Note: the PDK is modified. The flow below ran on IHP SG13G2 with a modified .lib file, in which the cells' delays, pin capacitances and power were randomly rescaled. The results are therefore not those of the original IHP SG13G2. The other PDK files (.lef, .gds, wire RC) are unchanged.

<file path="src/rtl/updown_counter_param_if.sv">
// Control/status bundle for updown_counter_param.
// The master drives the controls and the slave (the counter) returns its status.
interface updown_counter_param_if #(
  parameter int WIDTH = 5
);
  logic             en;
  logic             up_dn;
  logic             sat_mode;
  logic [WIDTH-1:0] limit;
  logic             load;
  logic [WIDTH-1:0] load_val;
  logic [WIDTH-1:0] count;
  logic             wrap;
  logic             at_min;
  logic             at_max;

  modport master (
    output en, up_dn, sat_mode, limit, load, load_val,
    input  count, wrap, at_min, at_max
  );

  modport slave (
    input  en, up_dn, sat_mode, limit, load, load_val,
    output count, wrap, at_min, at_max
  );
endinterface

</file>
<file path="src/rtl/updown_counter_param.sv">
// Programmable up/down counter over the range [0..limit].
// Supports wrap or saturate at the boundaries, parallel load, and status flags.
module updown_counter_param #(
  parameter int               WIDTH     = 5,
  parameter logic [WIDTH-1:0] RESET_VAL = {WIDTH{1'b1}}
) (
  input  logic                         clk,
  input  logic                         reset,
  updown_counter_param_if.slave        bus
);

  logic [WIDTH-1:0] cnt_q, cnt_d;
  logic             wrap_q, wrap_d;
  logic             hit_top, hit_bot;

  // A count above limit counts as "at the top", so an up step from there is a boundary event.
  assign hit_top = (cnt_q >= bus.limit);
  assign hit_bot = (cnt_q == '0);

  always_comb begin
    cnt_d  = cnt_q;
    wrap_d = 1'b0;
    if (bus.load) begin
      cnt_d = (bus.load_val > bus.limit) ? bus.limit : bus.load_val;
    end else if (bus.en) begin
      if (bus.up_dn) begin
        if (!hit_top)           cnt_d = cnt_q + 1'b1;
        else begin
          wrap_d = 1'b1;
          if (!bus.sat_mode)    cnt_d = '0;
        end
      end else begin
        // An out-of-range value decays by one per step until it re-enters the range.
        if (!hit_bot)           cnt_d = cnt_q - 1'b1;
        else begin
          wrap_d = 1'b1;
          if (!bus.sat_mode)    cnt_d = bus.limit;
        end
      end
    end
  end

  always_ff @(posedge clk) begin
    if (reset) begin
      cnt_q  <= RESET_VAL;
      wrap_q <= 1'b0;
    end else begin
      cnt_q  <= cnt_d;
      wrap_q <= wrap_d;
    end
  end

  assign bus.count  = cnt_q;
  assign bus.wrap   = wrap_q;
  assign bus.at_min = hit_bot;
  assign bus.at_max = hit_top;

endmodule
</file>
<file path="src/flat_wrapper.sv">
// flat-port wrapper written by rule: the top's interface ports become plain ports
module updown_counter_param_flat 
#(
  parameter int               WIDTH     = 5,
  parameter logic [WIDTH-1:0] RESET_VAL = {WIDTH{1'b1}}
)
  (clk, reset, bus_en, bus_up_dn, bus_sat_mode, bus_limit, bus_load, bus_load_val, bus_count, bus_wrap, bus_at_min, bus_at_max);
  updown_counter_param_if #(.WIDTH(WIDTH)) bus_i ();
  input  logic clk;
  input  logic reset;
  input wire logic [$bits(bus_i.en)-1:0] bus_en;
  input wire logic [$bits(bus_i.up_dn)-1:0] bus_up_dn;
  input wire logic [$bits(bus_i.sat_mode)-1:0] bus_sat_mode;
  input wire logic [$bits(bus_i.limit)-1:0] bus_limit;
  input wire logic [$bits(bus_i.load)-1:0] bus_load;
  input wire logic [$bits(bus_i.load_val)-1:0] bus_load_val;
  output wire logic [$bits(bus_i.count)-1:0] bus_count;
  output wire logic [$bits(bus_i.wrap)-1:0] bus_wrap;
  output wire logic [$bits(bus_i.at_min)-1:0] bus_at_min;
  output wire logic [$bits(bus_i.at_max)-1:0] bus_at_max;
  assign bus_i.en = bus_en;
  assign bus_i.up_dn = bus_up_dn;
  assign bus_i.sat_mode = bus_sat_mode;
  assign bus_i.limit = bus_limit;
  assign bus_i.load = bus_load;
  assign bus_i.load_val = bus_load_val;
  assign bus_count = bus_i.count;
  assign bus_wrap = bus_i.wrap;
  assign bus_at_min = bus_i.at_min;
  assign bus_at_max = bus_i.at_max;
  updown_counter_param #(.WIDTH(WIDTH), .RESET_VAL(RESET_VAL)) u_core (.clk(clk), .reset(reset), .bus(bus_i));
endmodule
</file>
<file path="config.mk">
export PLATFORM = ihp-sg13g2
export DESIGN_NAME = updown_counter_param_flat
export DESIGN_NICKNAME = d
export VERILOG_FILES = /design/src/rtl/updown_counter_param_if.sv /design/src/rtl/updown_counter_param.sv /design/src/flat_wrapper.sv
export SDC_FILE = /design/constraint.sdc
export NUM_CORES = 1
export LEC_CHECK = 0
export ABC_AREA = 1
export BUFFER_PORTS_ARGS = -buffer_cell sg13g2_buf_2
export CORE_MARGIN = 35
export CORE_UTILIZATION = 35
export CTS_BUF_LIST = sg13g2_buf_4 sg13g2_buf_8
export DETAILED_ROUTE_END_ITERATION = 7
export LIB_FILES = /design/modified/sg13g2_stdcell_typ_1p20V_25C.lib
export PLACE_DENSITY_LB_ADDON = 0.08
export REMOVE_ABC_BUFFERS = 1
export SLEW_MARGIN = 40
export SYNTH_ARGS = -nofsm -noshare
export SYNTH_HDL_FRONTEND = slang
export SYNTH_SLANG_ARGS = --single-unit
</file>
<file path="constraint.sdc">
create_clock -name clk -period 1.7 [get_ports clk]
set_input_delay 0.34 -clock clk [delete_from_list [all_inputs] [get_ports clk]]
set_output_delay 0.34 -clock clk [all_outputs]
set_load 0.02 [all_outputs]
</file>
<file path="ihp-sg13g2_excerpts/config.mk">
# From ihp-sg13g2/config.mk (excerpt)
# The design's config.mk overrides what is set with ?=.
export DONT_USE_CELLS += \
sg13g2_lgcp_1 \
sg13g2_sighold \
sg13g2_slgcp_1 \
sg13g2_dfrbp_2
export IO_PLACER_V ?= Metal2
export IO_PLACER_H ?= Metal3
export MIN_ROUTING_LAYER    ?= Metal2
export MAX_ROUTING_LAYER    ?= Metal5
</file>
<file path="ihp-sg13g2_excerpts/tech.lef">
# From ihp-sg13g2/lef/sg13g2_tech.lef (excerpt)
LAYER Metal1
  TYPE ROUTING ;
  DIRECTION HORIZONTAL ;
  PITCH 0.42 ;
  WIDTH 0.16 ;
END Metal1
LAYER Metal2
  TYPE ROUTING ;
  DIRECTION VERTICAL ;
  PITCH 0.48 ;
  WIDTH 0.20 ;
END Metal2
LAYER Metal3
  TYPE ROUTING ;
  DIRECTION HORIZONTAL ;
  PITCH 0.42 ;
  WIDTH 0.20 ;
END Metal3
LAYER Metal4
  TYPE ROUTING ;
  DIRECTION VERTICAL ;
  PITCH 0.48 ;
  WIDTH 0.20 ;
END Metal4
LAYER Metal5
  TYPE ROUTING ;
  DIRECTION HORIZONTAL ;
  PITCH 0.42 ;
  WIDTH 0.20 ;
END Metal5
# From ihp-sg13g2/lef/sg13g2_stdcell.lef (excerpt)
SITE CoreSite
  CLASS CORE ;
  SIZE 0.48 BY 3.78 ;
END CoreSite
</file>
<file path="ihp-sg13g2_excerpts/setRC.tcl">
# From ihp-sg13g2/setRC.tcl (excerpt)
# kohm/um and pF/um, for estimates until the routed wires are extracted.
set_layer_rc -layer Metal2 -resistance 2.53519E-03 -capacitance 1.69121E-04
set_layer_rc -layer Metal3 -resistance 1.54329E-03 -capacitance 1.82832E-04
set_layer_rc -layer Metal4 -resistance 6.31424E-04 -capacitance 1.66454E-04
set_layer_rc -layer Metal5 -resistance 6.84051E-04 -capacitance 8.57431E-05
set_wire_rc -signal -resistance 2.07259E-03 -capacitance 1.73072E-04
set_wire_rc -clock -resistance 2.48603E-03 -capacitance 1.44812E-04
</file>
<file path="ihp-sg13g2_excerpts/modified/cells.lib">
/* Modified .lib (not the original IHP SG13G2 values) */
/* An excerpt, not the whole library; the values are the modified ones that the flow read. It holds,
   for a selection of cell families, the type with the most instances after synthesis (run 1). It
   also covers part of the worst setup path after layout (run 1). Some of that path's arcs have
   their delay table, with only the index points near the path's slews and loads. Further tables are
   examples, with their first few index points only. Other cells, attributes and tables are omitted.
   */
/* /design/modified/sg13g2_stdcell_typ_1p20V_25C.lib (modified) */
library (sg13g2_stdcell_typ_1p20V_25C) {
  delay_model : table_lookup;
  capacitive_load_unit (1,pf);
  leakage_power_unit : "1pW";
  time_unit : "1ns";
  voltage_unit : "1V";
  nom_voltage : 1.2;
  power_lut_template (POWER_7x7ds1) {
    variable_1 : input_transition_time;
    variable_2 : total_output_net_capacitance;
  }
  lu_table_template (TIMING_DELAY_7x7ds1) {
    variable_1 : input_net_transition;
    variable_2 : total_output_net_capacitance;
  }
  power_lut_template (passive_POWER_7x1ds1) {
    variable_1 : input_transition_time;
  }
  cell (sg13g2_a21oi_1) {
    area : 9.072;
    cell_leakage_power : 74.41;
    pin (Y) {
      direction : "output";
      function : "!((A1*A2)+B1)";
      timing () {
        related_pin : "A1";
        timing_sense : negative_unate;
        timing_type : combinational;
        cell_rise (TIMING_DELAY_7x7ds1) {
          index_1 ("0.0186, 0.0966");
          index_2 ("0.001, 0.0234");
          values ( \
            "0.0450338, 0.171555", \
            "0.0697419, 0.202716" \
          );
        }
      }
    }
    pin (A1) {
      direction : "input";
      capacitance : 0.00313448;
    }
    pin (A2) {
      direction : "input";
      capacitance : 0.00317147;
    }
    pin (B1) {
      direction : "input";
      capacitance : 0.00299342;
    }
  }
  cell (sg13g2_buf_2) {
    area : 9.072;
    pin (X) {
      direction : "output";
      function : "A";
      timing () {
        related_pin : "A";
        timing_sense : positive_unate;
        timing_type : combinational;
        cell_rise (TIMING_DELAY_7x7ds1) {
          index_1 ("0.0186, 0.0966");
          index_2 ("0.001, 0.0468");
          values ( \
            "0.0493401, 0.111058", \
            "0.0822874, 0.144956" \
          );
        }
      }
    }
    pin (A) {
      direction : "input";
      capacitance : 0.0031693;
    }
  }
  cell (sg13g2_buf_4) {
    area : 14.5152;
    cell_leakage_power : 313.739;
    pin (X) {
      direction : "output";
      function : "A";
    }
    pin (A) {
      direction : "input";
      capacitance : 0.0044796;
    }
  }
  cell (sg13g2_dfrbpq_1) {
    area : 48.9888;
    cell_leakage_power : 321.625;
    pin (Q) {
      direction : "output";
      function : "IQ";
      timing () {
        related_pin : "CLK";
        timing_sense : non_unate;
        timing_type : rising_edge;
        cell_rise (TIMING_DELAY_7x7ds1) {
          index_1 ("0.0186, 0.0966");
          index_2 ("0.0234, 0.039, 0.0648, 0.108");
          values ( \
            "0.243712, 0.291359, 0.370416, 0.501912", \
            "0.285672, 0.333447, 0.412111, 0.543694" \
          );
        }
      }
    }
    pin (CLK) {
      direction : "input";
      capacitance : 0.00324053;
      internal_power () {
        rise_power (passive_POWER_7x1ds1) {
          index_1 ("0.0186, 0.0966");
          values ( \
            "0.0167911, 0.016204" \
          );
        }
      }
    }
    pin (D) {
      direction : "input";
      capacitance : 0.00166096;
    }
    pin (RESET_B) {
      direction : "input";
      capacitance : 0.00595139;
    }
    ff (IQ,IQN) {
      clear : "RESET_B'";
      clocked_on : "CLK";
      next_state : "D";
    }
  }
  cell (sg13g2_inv_1) {
    area : 5.4432;
    cell_leakage_power : 34.0217;
    pin (Y) {
      direction : "output";
      function : "!(A)";
      internal_power () {
        related_pin : "A";
        rise_power (POWER_7x7ds1) {
          index_1 ("0.0186, 0.0966, 0.174");
          index_2 ("0.001, 0.0234");
          values ( \
            "0.00197388, 0.00253829", \
            "0.0019733, 0.00222411", \
            "0.00221182, 0.00215169" \
          );
        }
      }
    }
    pin (A) {
      direction : "input";
      capacitance : 0.0031542;
    }
  }
  cell (sg13g2_inv_2) {
    area : 7.2576;
    pin (Y) {
      direction : "output";
      function : "!(A)";
      timing () {
        related_pin : "A";
        timing_sense : negative_unate;
        timing_type : combinational;
        cell_fall (TIMING_DELAY_7x7ds1) {
          index_1 ("0.0966, 0.174, 0.3294");
          index_2 ("0.001, 0.0468");
          values ( \
            "0.0273745, 0.0937992", \
            "0.0343698, 0.120952", \
            "0.0431462, 0.161501" \
          );
        }
      }
    }
    pin (A) {
      direction : "input";
      capacitance : 0.00624237;
    }
  }
  cell (sg13g2_nand2_1) {
    area : 7.2576;
    cell_leakage_power : 39.8103;
    pin (Y) {
      direction : "output";
      function : "!(A*B)";
      timing () {
        related_pin : "A";
        timing_sense : negative_unate;
        timing_type : combinational;
        cell_rise (TIMING_DELAY_7x7ds1) {
          index_1 ("0.0186, 0.0966, 0.174");
          index_2 ("0.001, 0.0234, 0.039");
          values ( \
            "0.0204462, 0.0781743, 0.117086", \
            "0.039335, 0.116562, 0.156862", \
            "0.0487614, 0.146977, 0.192091" \
          );
        }
      }
    }
    pin (A) {
      direction : "input";
      capacitance : 0.00357855;
    }
    pin (B) {
      direction : "input";
      capacitance : 0.00369287;
    }
  }
  cell (sg13g2_nor2_1) {
    area : 7.2576;
    cell_leakage_power : 50.5833;
    pin (Y) {
      direction : "output";
      function : "!(A+B)";
      timing () {
        related_pin : "B";
        timing_sense : negative_unate;
        timing_type : combinational;
        cell_rise (TIMING_DELAY_7x7ds1) {
          index_1 ("0.0186, 0.0966");
          index_2 ("0.001, 0.0234");
          values ( \
            "0.0216207, 0.102409", \
            "0.0355742, 0.123945" \
          );
        }
      }
      internal_power () {
        related_pin : "B";
        rise_power (POWER_7x7ds1) {
          index_1 ("0.0186, 0.0966, 0.174");
          index_2 ("0.001, 0.0234, 0.039");
          values ( \
            "0.0023832, 0.00282896, 0.00283163", \
            "0.0022942, 0.00255872, 0.00259661", \
            "0.00245861, 0.00253512, 0.00255543" \
          );
        }
      }
    }
    pin (A) {
      direction : "input";
      capacitance : 0.00307109;
    }
    pin (B) {
      direction : "input";
      capacitance : 0.00294825;
    }
  }
  cell (sg13g2_tiehi) {
    area : 7.2576;
    cell_leakage_power : 55.1628;
    pin (L_HI) {
      direction : "output";
      function : "1";
    }
  }
}
</file>
Results with the modified .lib:
After elaboration in Yosys (flattened, before gate mapping). Index checks and enable logic that the tools add are counted.

Register bits: 6. Input bits: 16. Output and inout port bits: 8. Logic and storage cells: 24.

Add/subtract/negate cells: 2. Order comparisons: 2. Equality and inequality tests: 2. Muxes and demuxes: 11. Bitwise operators: 1. Reductions and logical operators: 4.

Operators with widths (count): 5-bit two-way mux (8); 4-bit != test (second input constant) (2); 5-bit by 1-bit adder with 5-bit output (second input constant) (1); 5-bit >= comparator (1); 5-bit greater-than comparator (1); 5-bit logical NOT (1); 5-bit by 1-bit subtractor with 5-bit output (second input constant) (1); 1-bit two-way mux (3); 3-bit AND reduction (1); 3-bit OR reduction (1); 2-bit nonzero test (1); 1-bit inverter (1).

Longest topological paths before layout. Gate-level depths: netlist (run 1).

Depth in word-level cells: 5. Mapped depth: 16. Gate-level depth less buffers: 16.

Least setup slack after synthesis (run 1). No wires, ideal clock.

Path kind: input -> output. Start point: input port bus_limit[1]. End point: output port bus_at_max. Arrival: 0.632 ns. Required time: 1.360 ns. Path slack: 0.728 ns. Cell stages on the path: 9. Path buffers: 0. Cell sequence: inv_1 nor2_1 nor2_1 inv_1 nor2_1 nor2b_1 nor2b_2 nor2_1 inv_1.

Word-level cells in the longest chain between the ends: 1.

RTL lines: start, declared (line flat_wrapper.sv:14) `input wire logic [$bits(bus_i.limit)-1:0] bus_limit;`; 5-bit >= comparator (line updown_counter_param.sv:17) `assign hit_top = (cnt_q >= bus.limit);`; end, declared (line flat_wrapper.sv:20) `output wire logic [$bits(bus_i.at_max)-1:0] bus_at_max;`.

No other way between the ends.

Worst setup path in the final report (run 1).
Start point: register u_core.cnt_q[2] (netlist: u_core.bus.count[2]). End point: output port bus_at_max.

Word-level cells in the longest chain between the ends: 1.

RTL lines: start, declared (line updown_counter_param.sv:12) `logic [WIDTH-1:0] cnt_q, cnt_d;`; start signal, assigned (line updown_counter_param.sv:48) `cnt_q <= cnt_d;`; 5-bit >= comparator (line updown_counter_param.sv:17).

No other way between the ends.

The excerpt's cells in the synthesized netlist (run 1).
Cells by type: nor2_1 (count 63, area of all instances 457.2 um2); inv_1 (count 23, area of all instances 125.2 um2); inv_2 (count 7, area of all instances 50.8 um2); dfrbpq_1 (count 6, area of all instances 293.9 um2); nand2_1 (count 5, area of all instances 36.3 um2); buf_4 (count 1, area of all instances 14.5 um2); a21oi_1 (count 1, area of all instances 9.1 um2); tiehi (count 1, area of all instances 7.3 um2); other types (9) (count 54, area of all instances 557.0 um2); all cells (count 161, area of all instances 1551.3 um2).

Slew, load and delay along the final worst setup path (run 1). With extracted wires. A load is pins plus wire; the timer also models wire resistance, so a delay can differ from the table's value at that load.

Path kind: register -> output. Clock arrival at the launching flip-flop: 0.1394 ns.

Arcs: dfrbpq_1 (pins CLK->Q, edge in and out rise->rise, input wire delay 0.0000 ns, input slew 0.0272 ns, output load 0.0392 pF, arc delay 0.2963 ns, arrival at the output 0.4357 ns); inv_2 (pins A->Y, edge in and out rise->fall, input wire delay 0.0004 ns, input slew 0.1806 ns, output load 0.0317 pF, arc delay 0.0935 ns, arrival at the output 0.5296 ns); nor2_1 (pins B->Y, edge in and out fall->rise, input wire delay 0.0002 ns, input slew 0.0731 ns, output load 0.0037 pF, arc delay 0.0419 ns, arrival at the output 0.5717 ns); nor2_1 (pins B->Y, edge in and out rise->fall, input wire delay 0.0000 ns, input slew 0.0355 ns, output load 0.0028 pF, arc delay 0.0191 ns, arrival at the output 0.5908 ns); nor2b_1 (pins B_N->Y, edge in and out fall->fall, input wire delay 0.0000 ns, input slew 0.0138 ns, output load 0.0068 pF, arc delay 0.0433 ns, arrival at the output 0.6341 ns); nor2b_2 (pins A->Y, edge in and out fall->rise, input wire delay 0.0001 ns, input slew 0.0206 ns, output load 0.0212 pF, arc delay 0.0557 ns, arrival at the output 0.6898 ns); nor2_1 (pins B->Y, edge in and out rise->fall, input wire delay 0.0001 ns, input slew 0.0622 ns, output load 0.0037 pF, arc delay 0.0254 ns, arrival at the output 0.7154 ns); inv_1 (pins A->Y, edge in and out fall->rise, input wire delay 0.0000 ns, input slew 0.0250 ns, output load 0.0091 pF, arc delay 0.0369 ns, arrival at the output 0.7523 ns); buf_2 (pins A->X, edge in and out rise->rise, input wire delay 0.0001 ns, input slew 0.0356 ns, output load 0.0278 pF, arc delay 0.0924 ns, arrival at the output 0.8448 ns).

Arrival: 0.8454 ns. Required time: 1.3600 ns. Path slack: 0.5146 ns.

Results with the modified .lib:
==> metrics.txt, run 1 <==
standard-cell rows 16; RD Place Congestion around 0.51; vias in the first global route ~1.0k; TritonRoute pass-1 iters 3; clk sinks 6; Num CTS Buffers 3; Final Max Tran Viols 0; Max Fclk between 800 and 900 MHz; post-route cell area 1830 µm²; number of fill cells ~290; Fin. Hold Viols 0; total number of vias about 970; initial antenna violation count 0; Worst Hold Depth 2; Netlist cell types 17; Clock transition at path regs 0.03 ns; DRT iter0 DRCs 38; worst r2r path cells 12; highest ir drop seen on vdd ~2.3 mV; starting density of the core 0.387; vias per inst ~5; post-CTS sizing 0; critical path arrival between 0.8 and 0.9 ns; Yosys warnings 1; Setup violations, final 0; largest net degree at the start of global routing 9; kind of critical path reg2out; Tcrit/Tclk final 0.697; crit path time final roughly 1.2 ns; Worst-Margin Slew 0.183 ns; die area roughly 19000 µm²; total track usage 0.0295; Worst-Skew Late Latency roughly 0.14 ns; CTS tree built; synthesis-stage register bit count 6; DR WL/cell a little over 20 µm; Bufs on Longest Clock Path 2; dpl hpwl ~3400 µm; post-cts hold buffer count 0; CTS H-Tree Depth 1; Power Dens Cells between 300 and 400 nW/µm²; Hold WC Path Type in2reg; fraction of layout cells with a size suffix above 1 0.250; total gr overflow 0; max-fanout violation count 0; Syn Inst Count approximately 160; RSZ-0062 raised after global routing false; Max FO, Critical Path 6; CP required about 1.4 ns; Worst Skew slightly below 0.0004 ns; placed inst area approximately 1800 µm²; Core Area ~4000 µm²; Post-Route WL ~3900 µm; post-synthesis sequential area ratio 0.189; Tapcells 0; Die Wd between 100 and 150 µm; Leak Pwr approximately 120 nW; CTS root buf buf_4; Post-Syn Area ~1600 µm²; Final TNS setup 0 ns; Crit. End Element output port; status complete, no violations; Die Y 137 µm; worst rel slew slack 0.927; Area Growth Syn to Fin 18.1%; # Post-CTS Setup Buffers 0; Antenna diodes 0; port bufs 23; IO Count 24; DRC 0; final core occ 0.457; Syn Area/Cell around 9.6 µm²; Nets between 200 and 250; crit start category flop; maxcap violations 0; first-pass GRT wire length approximately 6100 µm; post-route ant nets 0
area by class of cell:
| cell class | count | area, µm² | area share |
|---|---|---|---|
| Clock buffer | 3 | 43.5 | 0.0238 |
| Inverter | 30 | 176 | 0.0960 |
| Multi-Input combinational cell | 123 | 1060 | 0.578 |
| Sequential cell | 6 | 294 | 0.160 |
| Tie cell | 6 | 43.5 | 0.0238 |
| Timing Repair Buffer | 24 | 216 | 0.118 |
metrics by stage:
stage / power [W] / cells / hold slack (ns) / setup WS (ns)
2_1_floorplan: 0.000441 / 165 / 0.394 / 0.728
3_3_place_gp: 0.000512 / 189 / 0.463 / 0.571
3_5_place_dp: 0.000512 / 189 / 0.469 / 0.562
4_1_cts: 0.000651 / 192 / 0.342 / 0.498
5_1_grt: 0.000678 / 192 / 0.345 / 0.447
6_report: 0.000645 / 192 / 0.345 / 0.515
Yosys cell counts:
cell type / count / area share
nor2_1: 63 / 0.29
inv_1: 23 / 0.081
nor3_1: 22 / 0.13
nor2b_1: 10 / 0.058
inv_2: 7 / 0.033
dfrbpq_1: 6 / 0.19
nand2_1: 5 / 0.023
nor3_2: 5 / 0.053
nor4_1: 5 / 0.035
nand2_2: 4 / 0.028
nor2_2: 4 / 0.028
nor2b_2: 2 / 0.016
a21oi_1: 1 / 0.0058
buf_4: 1 / 0.0094
nand2b_1: 1 / 0.0058
nand3_1: 1 / 0.0058
tiehi: 1 / 0.0047
layer usage:
metal	vias up	wire [µm]	global-route usage
Metal1	554	-	-
Metal2	409	1990	0.0669
Metal3	2	1890	0.0524
Metal4	0	5	0
Metal5	-	0	0
critical path, stage by stage, from the launching register on:
cell and delay, ns:
dfrbpq_1 0.30, inv_2 0.09, nor2_1 0.04, nor2_1 0.02, nor2b_1 0.04, nor2b_2 0.06, nor2_1 0.03, inv_1 0.04
buf_2 0.09
flip-flops by register name, indices dropped and copies added, names as in the netlist:
| name | cells |
|---|---|
| u_core.bus.count | 5 |
| u_core.bus.wrap | 1 |
layout by cell type (no fill, tap or decap):
cell type | synthesis | layout
inv_1 | 23 | 23
buf_1 | 0 | 1
a21oi_1 | 1 | 1
nor2b_2 | 2 | 2
inv_2 | 7 | 7
nand2b_1 | 1 | 1
nand3_1 | 1 | 1
tiehi | 1 | 6
nor2_1 | 63 | 63
buf_2 | 0 | 23
nor2b_1 | 10 | 10
nor2_2 | 4 | 4
buf_4 | 1 | 3
dfrbpq_1 | 6 | 6
nor3_2 | 5 | 5
nand2_2 | 4 | 4
nand2_1 | 5 | 5
nor4_1 | 5 | 5
nor3_1 | 22 | 22
where the power goes:
| part | total [W] | switching (W) | internal [W] |
|---|---|---|---|
| Clock | 0.000136 | 0.0000354 | 0.000101 |
| Combinational | 0.000192 | 0.000105 | 0.0000864 |
| Sequential | 0.000317 | 0.0000151 | 0.000302 |
worst paths after layout:
check / from / slack (ns) / end
setup / recovery: u_core.bus.count[2]$_SDFFE_PP1P_ / 0.51 / bus_at_max
hold / removal: reset / 0.34 / u_core.bus.wrap$_SDFF_PP0_
setup reg to reg: u_core.bus.count[0]$_SDFFE_PP1P_ / 0.72 / u_core.bus.count[4]$_SDFFE_PP1P_
hold reg to reg: u_core.bus.count[1]$_SDFFE_PP1P_ / 0.48 / u_core.bus.count[1]$_SDFFE_PP1P_
cell families (layout without fill, tap and decap cells):
group,Yosys count,after routing,synth area share
flip-flops,6,6,0.189
other,1,6,0.00468
buffers and inverters,31,57,0.123
AND/OR/NAND/NOR,122,122,0.677
AO/OA/AOI/OAI,1,1,0.00585
No activity file was read; power rests on OpenSTA's default activity.
==> run 2: changes to the inputs <==
==> constraint.sdc (replaced) <==
create_clock -name clk -period 1.1 [get_ports clk]
set_input_delay 0.22 -clock clk [delete_from_list [all_inputs] [get_ports clk]]
set_output_delay 0.22 -clock clk [all_outputs]
set_load 0.02 [all_outputs]
Results with the modified .lib:
==> metrics.txt, run 2 (synthesized netlist as in run 1, its figures left out) <==
status complete, no violations; Hold EP u_core.bus.wrap$_SDFF_PP0_; Crit. End Element output port; crit start category flop; vias in the first global route just over 1k; CTS tree built; FF-to-FF Start u_core.bus.count[0]$_SDFFE_PP1P_; DR WL/cell 21.1 µm; total track usage 0.0314; Hold WC Path Type in2reg; CTS H-Tree Depth 1; Area Growth Syn to Fin 21.2%; CP required 0.88 ns; initial antenna violation count 0; crit path time final 1.01 ns; area of the multi-input gates approximately 1100 µm²; IO Count 24; critical path arrival slightly below 0.8 ns; post-route cell area 1880 µm²; Die Y around 140 µm; Worst Slack Setup Final roughly 0.095 ns; first-pass GRT wire length about 6400 µm; largest net degree at the start of global routing 9; RSZ-0062 raised after global routing false; port bufs 23; Post-Route WL roughly 4200 µm; ordered cell list for the critical path inv_1 -> nor2_1 -> nor2_1 -> nor2_1 -> nor2b_1 -> nor2b_2 -> nor2_1 -> inv_1 -> buf_2; Worst Hold Depth 2; Leak Pwr approximately 120 nW; number of fill cells approximately 300; placed inst area about 1800 µm²; number of flip-flops in the largest register 5; DRC 0; R2R Setup Slk ~0.13 ns; post-route ant nets 0; total number of vias approximately 1000; Final TNS setup 0 ns; Worst Skew slightly above 0.0008 ns; Cells after DPL 189; maxcap violations 0; Worst path most repeated cell nor2_1; vias per inst between 5 and 6; Tcrit/Tclk final 0.914; Worst-Skew Late Latency between 0.1 and 0.15 ns; Nets around 220; highest ir drop seen on vdd ~5.6 mV; starting density of the core 0.387; Die Wd 137 µm; dpl hpwl about 3600 µm; Max Fclk approximately 990 MHz; fraction of layout cells with a size suffix above 1 0.274; Bufs on Longest Clock Path 2; DRT iter0 DRCs 24; Setup crit start u_core.bus.count[1]$_SDFFE_PP1P_; RD Place Congestion about 0.5; Power Dens Cells 548 nW/µm²; total gr overflow 0; most frequent cells in the layout 63 x nor2_1, 23 x buf_2, 22 x inv_1, 22 x nor3_1, 10 x nor2b_1; worst r2r path cells 11; Num CTS Buffers 3; clk sinks 6; HP Start reset; Fin. Hold Viols 0; most common cell after layout, fill and taps aside nor2_1; Setup violations, final 0; Core Area about 4000 µm²; Final Max Tran Viols 0; Reg area about 300 µm²; Max stage delay on crit path between 0.2 and 0.25 ns; kind of critical path reg2out; Antenna diodes 0; Max FO, Critical Path 6; CTS root buf buf_4; Worst-Margin Slew about 0.12 ns; Clock transition at path regs 0.03 ns; worst rel slew slack 0.951; max-fanout violation count 0; TritonRoute pass-1 iters 4; Buf/Inv on CP 3; standard-cell rows 16; r2r endpoint u_core.bus.count[4]$_SDFFE_PP1P_; Crit-path slowest cell dfrbpq_2; Non-Filler Instances 197; CP delay by family, top flip-flops; post-place setup slack 0.108 ns; post-cts hold buffer count 0; Tapcells 0; die area between 15000 and 20000 µm²
-- run 2: power breakdown --
part | switching [W] | internal, W | total [W]
Sequential | 0.0000202 | 0.000475 | 0.000495
Clock | 0.0000615 | 0.000156 | 0.000218
Combinational | 0.000174 | 0.000142 | 0.000317
Total | 0.000256 | 0.000773 | 0.00103
-- run 2: worst reg2reg max path, stage by stage (launching register included) --
cell,delay [ns]
dfrbpq_2,0.24
buf_1,0.09
nand2_1,0.10
nor4_1,0.09
nor2_1,0.05
nor4_1,0.09
nor2_1,0.03
nor2_1,0.03
nor2b_1,0.03
nor2_1,0.04
inv_2,0.03
nand2_2,0.02
-- run 2: routing by layer --
| metal | share of wire | routed length [µm] | up-vias | global-route usage |
|---|---|---|---|---|
| Metal1 | - | - | 564 | - |
| Metal2 | 0.52 | 2140 | 426 | 0.0746 |
| Metal3 | 0.47 | 1950 | 8 | 0.0530 |
| Metal4 | 0.013 | 53 | 0 | 0 |
| Metal5 | 0 | 0 | - | 0 |
-- run 2: stage by stage --
step	util	hold slack [ns]	total power [W]
floorplan	-	0.274	0.000681
global placement	0.447	0.373	0.000794
detailed placement	0.447	0.375	0.000796
CTS	0.458	0.224	0.00102
global route	0.469	0.226	0.00108
finish	0.469	0.226	0.00103
-- run 2: worst max path at each step --
stage                                                   to  slack [ns]  cells after the start
after floorplan           u_core.bus.count[4]$_SDFFE_PP1P_        0.18                     12
after global placement    u_core.bus.count[2]$_SDFFE_PP1P_        0.08                     15
after detailed placement  u_core.bus.count[2]$_SDFFE_PP1P_        0.11                     12
after CTS                                       bus_at_max        0.02                      9
after global routing                            bus_at_max       0.009                      9
final                                           bus_at_max        0.09                      9
-- run 2: timing repair --
action | in CTS | in global routing
gates resized for setup | 1 | 5
setup endpoints to repair | 1 | 1
setup buffers | 0 | 5
-- run 2: cell type report --
type	instances	share of cell area
multi-input cells	123	0.564
flip-flops and latches	6	0.161
repair buffers	29	0.134
inverters	30	0.0946
clock buffers	3	0.0232
tie cells	6	0.0232
